File: src/rtl/rom_msg_streamer_pkg.sv
// Shared definitions for the message ROM streamers.
// Holds the streamer FSM state encoding, the default ROM geometry and the
// lengths of the per-player winner messages so both paths use one streamer.
package rom_msg_streamer_pkg;

  localparam int unsigned ADDR_W_DEF    = 4;
  localparam int unsigned DATA_W_DEF    = 8;

  // "P1 WINS!" and "P2 WINS!"
  localparam int unsigned MSG_LEN_P1WIN = 8;
  localparam int unsigned MSG_LEN_P2WIN = 8;

  typedef enum logic [2:0] {
    StIdle,
    StFetch,
    StWait,
    StSend,
    StDone
  } state_e;

endpackage

File: src/rtl/rom_msg_streamer.sv
// Walks an external synchronous message ROM from address 0 to MSG_LEN-1 and
// presents each byte on a valid/ready stream.
//
// Ports:
//   clk       system clock
//   reset     synchronous, active-high reset
//   start     request to stream the message (only honoured when idle)
//   rom_addr  address to the external 1-cycle-latency ROM
//   rom_data  registered ROM output
//   tx_data   stream byte
//   tx_valid  tx_data is valid
//   tx_ready  downstream accepts the byte
//   busy      high whenever not idle
//   done      one-cycle pulse at end of message (last byte accepted or NUL)
module rom_msg_streamer
  import rom_msg_streamer_pkg::*;
#(
  parameter int unsigned MSG_LEN     = MSG_LEN_P2WIN,
  parameter int unsigned ADDR_W      = ADDR_W_DEF,
  parameter int unsigned DATA_W      = DATA_W_DEF,
  parameter bit          STOP_ON_NUL = 1'b1
) (
  input  logic              clk,
  input  logic              reset,
  input  logic              start,
  output logic [ADDR_W-1:0] rom_addr,
  input  logic [DATA_W-1:0] rom_data,
  output logic [DATA_W-1:0] tx_data,
  output logic              tx_valid,
  input  logic              tx_ready,
  output logic              busy,
  output logic              done
);

  localparam logic [ADDR_W-1:0] LastIdx = ADDR_W'(MSG_LEN - 1);

  state_e              state_q, state_d;
  logic [ADDR_W-1:0]   index_q, index_d;
  logic [DATA_W-1:0]   tx_data_q, tx_data_d;
  logic                tx_valid_q, tx_valid_d;
  logic                done_q, done_d;

  always_comb begin
    state_d    = state_q;
    index_d    = index_q;
    tx_data_d  = tx_data_q;
    tx_valid_d = tx_valid_q;
    done_d     = 1'b0;

    unique case (state_q)
      StIdle: begin
        if (start) begin
          state_d = StFetch;
          index_d = '0;
        end
      end
      // ROM samples rom_addr on this edge; its data is usable one edge later.
      StFetch: state_d = StWait;
      StWait: begin
        tx_data_d = rom_data;
        if (STOP_ON_NUL && (rom_data == '0)) begin
          state_d = StDone;
          done_d  = 1'b1;
        end else begin
          tx_valid_d = 1'b1;
          state_d    = StSend;
        end
      end
      StSend: begin
        if (tx_ready) begin
          tx_valid_d = 1'b0;
          // Compare before increment so the index never wraps past all-ones.
          if (index_q == LastIdx) begin
            state_d = StDone;
            done_d  = 1'b1;
          end else begin
            index_d = index_q + 1'b1;
            state_d = StFetch;
          end
        end
      end
      StDone:  state_d = StIdle;
      default: state_d = StIdle;
    endcase
  end

  always_ff @(posedge clk) begin
    if (reset) begin
      state_q    <= StIdle;
      index_q    <= '0;
      tx_data_q  <= '0;
      tx_valid_q <= 1'b0;
      done_q     <= 1'b0;
    end else begin
      state_q    <= state_d;
      index_q    <= index_d;
      tx_data_q  <= tx_data_d;
      tx_valid_q <= tx_valid_d;
      done_q     <= done_d;
    end
  end

  // The ROM address is the message index; it is only changed on a transfer,
  // so it stays stable across FETCH and WAIT.
  assign rom_addr = index_q;
  assign tx_data  = tx_data_q;
  assign tx_valid = tx_valid_q;
  assign done     = done_q;
  assign busy     = (state_q != StIdle);

endmodule
File: config.mk
export PLATFORM = ihp-sg13g2
export DESIGN_NAME = rom_msg_streamer
export DESIGN_NICKNAME = d
export VERILOG_FILES = /design/src/rtl/rom_msg_streamer_pkg.sv /design/src/rtl/rom_msg_streamer.sv
export SDC_FILE = /design/constraint.sdc
export NUM_CORES = 1
export LEC_CHECK = 0
export CORE_AREA = 18 18 81 84
export DETAILED_ROUTE_END_ITERATION = 8
export DIE_AREA = 0 0 99 102
export DONT_BUFFER_PORTS = 1
export GPL_TIMING_DRIVEN = 0
export PLACE_DENSITY_LB_ADDON = 0.12
export SKIP_LAST_GASP = 1
export SYNTH_ARGS = -nofsm -noshare
export SYNTH_HDL_FRONTEND = slang
export SYNTH_SLANG_ARGS = --single-unit
File: constraint.sdc
create_clock -name clk -period 1.8 [get_ports clk]
set_input_delay 0 -clock clk [delete_from_list [all_inputs] [get_ports clk]]
set_output_delay 0 -clock clk [all_outputs]
set_load 0.03 [all_outputs]
Word level (Yosys, flattened, before mapping). Index checks and enable logic that the tools add are counted.

Register bits after elaboration: 17. Bits of input ports: 12. Logic and storage cells: 38. Output and inout bits: 15.

Reduce and logical (&&, ||, !) cells: 8. Equal/unequal tests: 8. $add $sub $neg: 1. Mux-type cells: 16.

Operators by type and width (count): 2-to-1 mux 3 bit (4); 2-to-1 mux 4 bit (3); case mux 3 bit (4 select lines) (1); zero test 8 bit (1); inequality test 2 bit (second input constant) (4); case mux 4 bit (2 select lines) (1); equality test 3 x 2 -> 1 bit (second input constant) (2); 2-to-1 mux 1 bit (5); adder 4 x 1 -> 4 bit (second input constant) (1); equality test 4 x 3 -> 1 bit (second input constant) (1); case mux 1 bit (2 select lines) (2); AND reduction 4 bit (1); nonzero test 2 bit (2); equality test 3 x 1 -> 1 bit (second input constant) (1); zero test 3 bit (1); AND reduction 3 bit (1); nonzero test 3 bit (1); AND reduction 2 bit (1).

Logic depth before layout (Yosys ltp).
Word-level depth: 4. Depth in mapped cells: 5. Gate-level depth less buffers: 4.

Least setup slack after synthesis. OpenSTA, ideal clock, no wires.

Kind: flip-flop to flip-flop. From: register index_q[1], in the netlist rom_addr[1]. To: register index_q[2], in the netlist rom_addr[2]. Stages on the path, launching flop included: 5. Path buffers: 0. Arrival time: 792 ps. Setup slack: 869 ps. Data required time: 1662 ps. Period minus slack after synthesis: 931 ps. Path through: dfrbpq_1 -> nand2_2 -> or3_1 -> a21o_2 -> a221oi_1.

Word-level cells in the longest chain between the ends: 4.

RTL lines: start, declared (RTL line rom_msg_streamer.sv:38) `logic [ADDR_W-1:0] index_q, index_d;`; start signal, assigned (RTL line rom_msg_streamer.sv:96) `index_q <= index_d;`; adder 4 x 1 -> 4 bit (RTL line rom_msg_streamer.sv:77) `index_d = index_q + 1'b1;`; 2-to-1 mux 4 bit (RTL line rom_msg_streamer.sv:73) `if (index_q == LastIdx) begin`; 2-to-1 mux 4 bit (RTL line rom_msg_streamer.sv:70) `if (tx_ready) begin`; case mux 4 bit (2 select lines) (RTL line rom_msg_streamer.sv:50) `unique case (state_q)`.

Parallel ways exist; a longest one is shown, timed or not. The select of a mux whose other input is x is not followed. A chain may end at the register's enable or synchronous reset.

Worst setup path after layout.
From: register state_q[0]. To: register index_q[2], in the netlist rom_addr[2].

Word-level cells in the longest chain between the ends: 3.

RTL lines: start, declared (RTL line rom_msg_streamer.sv:37) `state_e state_q, state_d;`; start signal, assigned (RTL line rom_msg_streamer.sv:89) `state_q <= StIdle;`; start signal, assigned (RTL line rom_msg_streamer.sv:95) `state_q <= state_d;`; equality test 3 x 2 -> 1 bit / zero test 3 bit (equally long branches) (RTL line rom_msg_streamer.sv:50); inequality test 2 bit (no source line) / nonzero test 2 bit (equally long branches); AND reduction 4 bit (no source line).

Parallel ways exist; a longest one is shown, timed or not.

==> results.md <==
- For this run, global-route usage on Metal4 was measured as 0%.
- For the pin with the worst max-slew slack, the measured transition is ~220 ps.
- The count of endpoints failing hold in the final timing report was 0.
- The biggest area consumer among synthesized cells is sg13g2_dfrbpq_1.
- For this run, the slowest stage of the critical path takes 200 ps.
- The least setup slack across all paths after layout is 716.6 ps.
- Across the VDD grid, the largest voltage drop is between 2 and 3 mV.
- The final weighted congestion in routability-driven placement is 0.4929.
- Traced cell by cell, the critical path runs through buf_8, buf_1, nand2_1, nor3_2, nand2_1, a221oi_1.
- The highest attainable clock frequency is 923.0 MHz.
- The post-detailed-routing wire length is 3012 um.
- The number of setup buffers added after CTS is 0.
- The die covers a little over 10,000 um^2.
- The number of buffers created by CTS is 5.
- The area of the mapped netlist is about 1600 um^2.
- The critical path is of the reg -> reg type.
- The count of yosys warnings during synthesis is 1.
- Synthesis produced 96 cells.
- The tightest hold path in the finished design has a slack of between 15 and 20 ps.
- The most repeated library cell on the critical path is sg13g2_nand2_1.
- The highest-delay cell along the critical path is sg13g2_dfrbpq_1.
- Along the worst path, the maximum fanout reaches 8.
- For the final database, setup skew stands at about 6.4 ps.
- Setup repair after global routing left no endpoint under its margin.
- The post-route fraction of the period consumed by the critical path is roughly three fifths.
- Synthesis inferred 17 register bits.
- The number of vias per cell after detailed routing is approximately 5.5.
- The DRC violations left is 0.
- The element type at the critical path start is a flip-flop.
- After legalization and detailed placement, the total HPWL measured ~2300 um.
- The number of failing setup endpoints in the final timing report is 0.
- The dominant delay contributor by cell family on the critical path is simple AND/OR/NAND/NOR gates.
- The type of destination of the critical path is a flip-flop.
- The power density relative to cell area is roughly 400 nW/um^2.
- The die is 99 um wide.
- The share of final-layout standard cells stronger than drive strength 1 is approximately an eighth.
- From bottom edge to top edge, the die measures between 100 and 150 um.
- Summed over all cells, the static leakage comes to 134.7 nW.
- The detailed router placed between 700 and 800 vias in this run.
- The initial cell density of the core is between 30% and 40%.
- By area the synthesized netlist is led by sg13g2_dfrbpq_1, sg13g2_nand2_1, sg13g2_a21oi_1.
- Dividing the synthesized area by the synthesized cell count gives approximately 16 um^2.
- The first-pass GRT wire length is around 4900 um.
- In the layout the commonest cells are sg13g2_nand2_1, sg13g2_dfrbpq_1, sg13g2_tiehi.
- The number of H-tree levels is 2.
- The worst path buffer plus inverter count is 2.
- The final-report max-slew violation count is 0.
- Data on the critical path arrives at its endpoint at 1140 ps.
- In this run the deepest clock path goes through 2 buffers.
- The reported max-cap violation count is 0.
- The layout net count is between 100 and 150.
- The proportion of synthesized chip area in sequential cells is 53.62%.
- After routing the design area is about 1900 um^2.
- The top cell type's share of synthesized area is 53.62%.
- The initial antenna violation count is 0.
- The tree is rooted in a sg13g2_buf_2.
- The overall fraction of global-route tracks in use is between 4 and 5%.
- After clock tree synthesis, the clock-pin slew on the worst setup and hold paths is 60 ps.
- The total power is 0.0007833 W.
- The setup TNS after final layout is 0 ps.
- The number of max-fanout violations in the final report is 0.
- The area growth from synthesis to layout is 22.31%.
- Global routing consumed, on the Metal2 layer, ~13% of the routing resources.
- In this run, distinct cell masters in the synthesized netlist total 29.
- The library cell used most frequently in the layout, excluding fill and tap cells, is sg13g2_nand2_1.
- The number of nets still failing antenna checks after routing is 0.
- The worst slew margin relative to its limit is roughly 90%.
- The post-layout minimum cycle time is ~1100 ps.
- The tree built by TritonCTS fans out to 17 sinks.
- At the worst endpoint, the required time is 1860 ps.
- The cell area after placement is 1691 um^2.
- The total of buffers placed on input and output ports is 0.
- The initialized floorplan defines 17 standard-cell rows.
- The number of detailed-routing iterations run before antenna repair is 4.
- The fraction of Metal3 tracks used by global routing is between 6 and 7%.
- The antenna diode count is 0.
- The latest clock arrival within the worst-skew pair is ~190 ps.
- The number of resized instances in the post-cts repair step is 0.
- Before CTS, the worst setup slack after placement is about 730 ps.
- Across the placement rows, the number of tap cells is 0.
- The placeable core region is approximately 4000 um^2.
- TritonCTS built the clock tree.
- The number of global-route vias before repair was roughly 730.
- The number of DRC markers after the initial detailed-route iteration is 52.
- The number of top-level pins is 27.
- The quantity of hold-fixing buffers added after cts is 9.
- In this run the worst hold path is classified as in -> reg.
- The busiest layer in global routing is Metal2.
- The residual overflow from global routing is 0.
- The mean routed wirelength per cell is 22.82 um.
- The run finished with clean final reports.
- The maximum number of pins on one net before global-route repair is 9.
where the power goes:
part / internal (W) / switching (W)
Clock: 0.0000602 / 0.0000887
Combinational: 0.0000366 / 0.0000450
Sequential: 0.000532 / 0.0000209
Total: 0.000629 / 0.000155
synthesized netlist by cell type:
library cell,number
sg13g2_nand2b_1,2
sg13g2_nand2_1,22
sg13g2_nor2_2,2
sg13g2_a21oi_1,16
sg13g2_inv_1,4
sg13g2_or3_1,1
sg13g2_o21ai_1,4
sg13g2_tiehi,1
sg13g2_a221oi_1,1
sg13g2_a21o_2,1
sg13g2_nor2_1,3
sg13g2_inv_2,1
sg13g2_a22oi_1,1
sg13g2_buf_8,1
sg13g2_nand2b_2,1
sg13g2_nand2_2,1
sg13g2_or2_2,1
sg13g2_or2_1,2
sg13g2_dfrbpq_1,17
sg13g2_nor3_1,3
sg13g2_buf_1,1
sg13g2_nor3_2,1
sg13g2_nand3_1,1
sg13g2_a21oi_2,1
sg13g2_nor4_1,2
sg13g2_nor2b_1,2
sg13g2_and2_1,1
sg13g2_nand3b_1,1
sg13g2_buf_4,1
metrics by stage:
step | utilization [%] | std cells
after floorplan | - | 112
after CTS | 47.38 | 132
final | 47.38 | 132
after global routing | 47.38 | 132
after detailed placement | 42.17 | 115
after global placement | 41.63 | 112
registers in the layout, indices dropped and copies added (netlist names):
signal,cells
rom_addr,4
done,1
tx_valid,1
state_q,3
tx_data,8
cell families (layout without fill, tap and decap cells):
family          Yosys count  count (layout)  share of synthesized area [%]
compound gates           24              24                          15.18
flops                    17              17                          53.62
simple gates             46              46                          25.94
other cells               1              17                         0.4673
buf+inv                   8              28                          4.790
worst reg2reg max path: stages (launching register included):
cell and delay [ps]:
sg13g2_dfrbpq_1 200, sg13g2_buf_8 80, sg13g2_buf_1 150, sg13g2_nand2_1 150, sg13g2_nor3_2 140, sg13g2_nand2_1 80
sg13g2_a221oi_1 160
worst paths after layout:
check	slack (ps)	endpoint	startpoint	cells past startpoint
worst max-delay path	720	rom_addr[2]	state_q[0]	6
worst min-delay path	20	state_q[0]	start	3
worst max register to register	720	rom_addr[2]	state_q[0]	6
worst min register to register	290	state_q[1]	state_q[2]	1
layer usage:
layer / part of all wire, % / routed length [um] / up-vias
Metal5: 0 / 0 / -
Metal4: 2.7 / 80 / 0
Metal3: 42 / 1253 / 14
Metal2: 56 / 1677 / 321
Metal1: - / - / 389
cell type report:
class | instances | area [um^2]
Buffer | 3 | 45.36
Inverter | 5 | 29.03
Fill cell | 263 | 2110
Tie cell | 17 | 123.4
Timing Repair Buffer | 12 | 168.7
Clock buffer | 5 | 45.36
Clock inverter | 3 | 16.33
Multi-Input combinational cell | 70 | 638.7
Sequential cell | 17 | 832.8
Power figures use the tool's default switching activity.
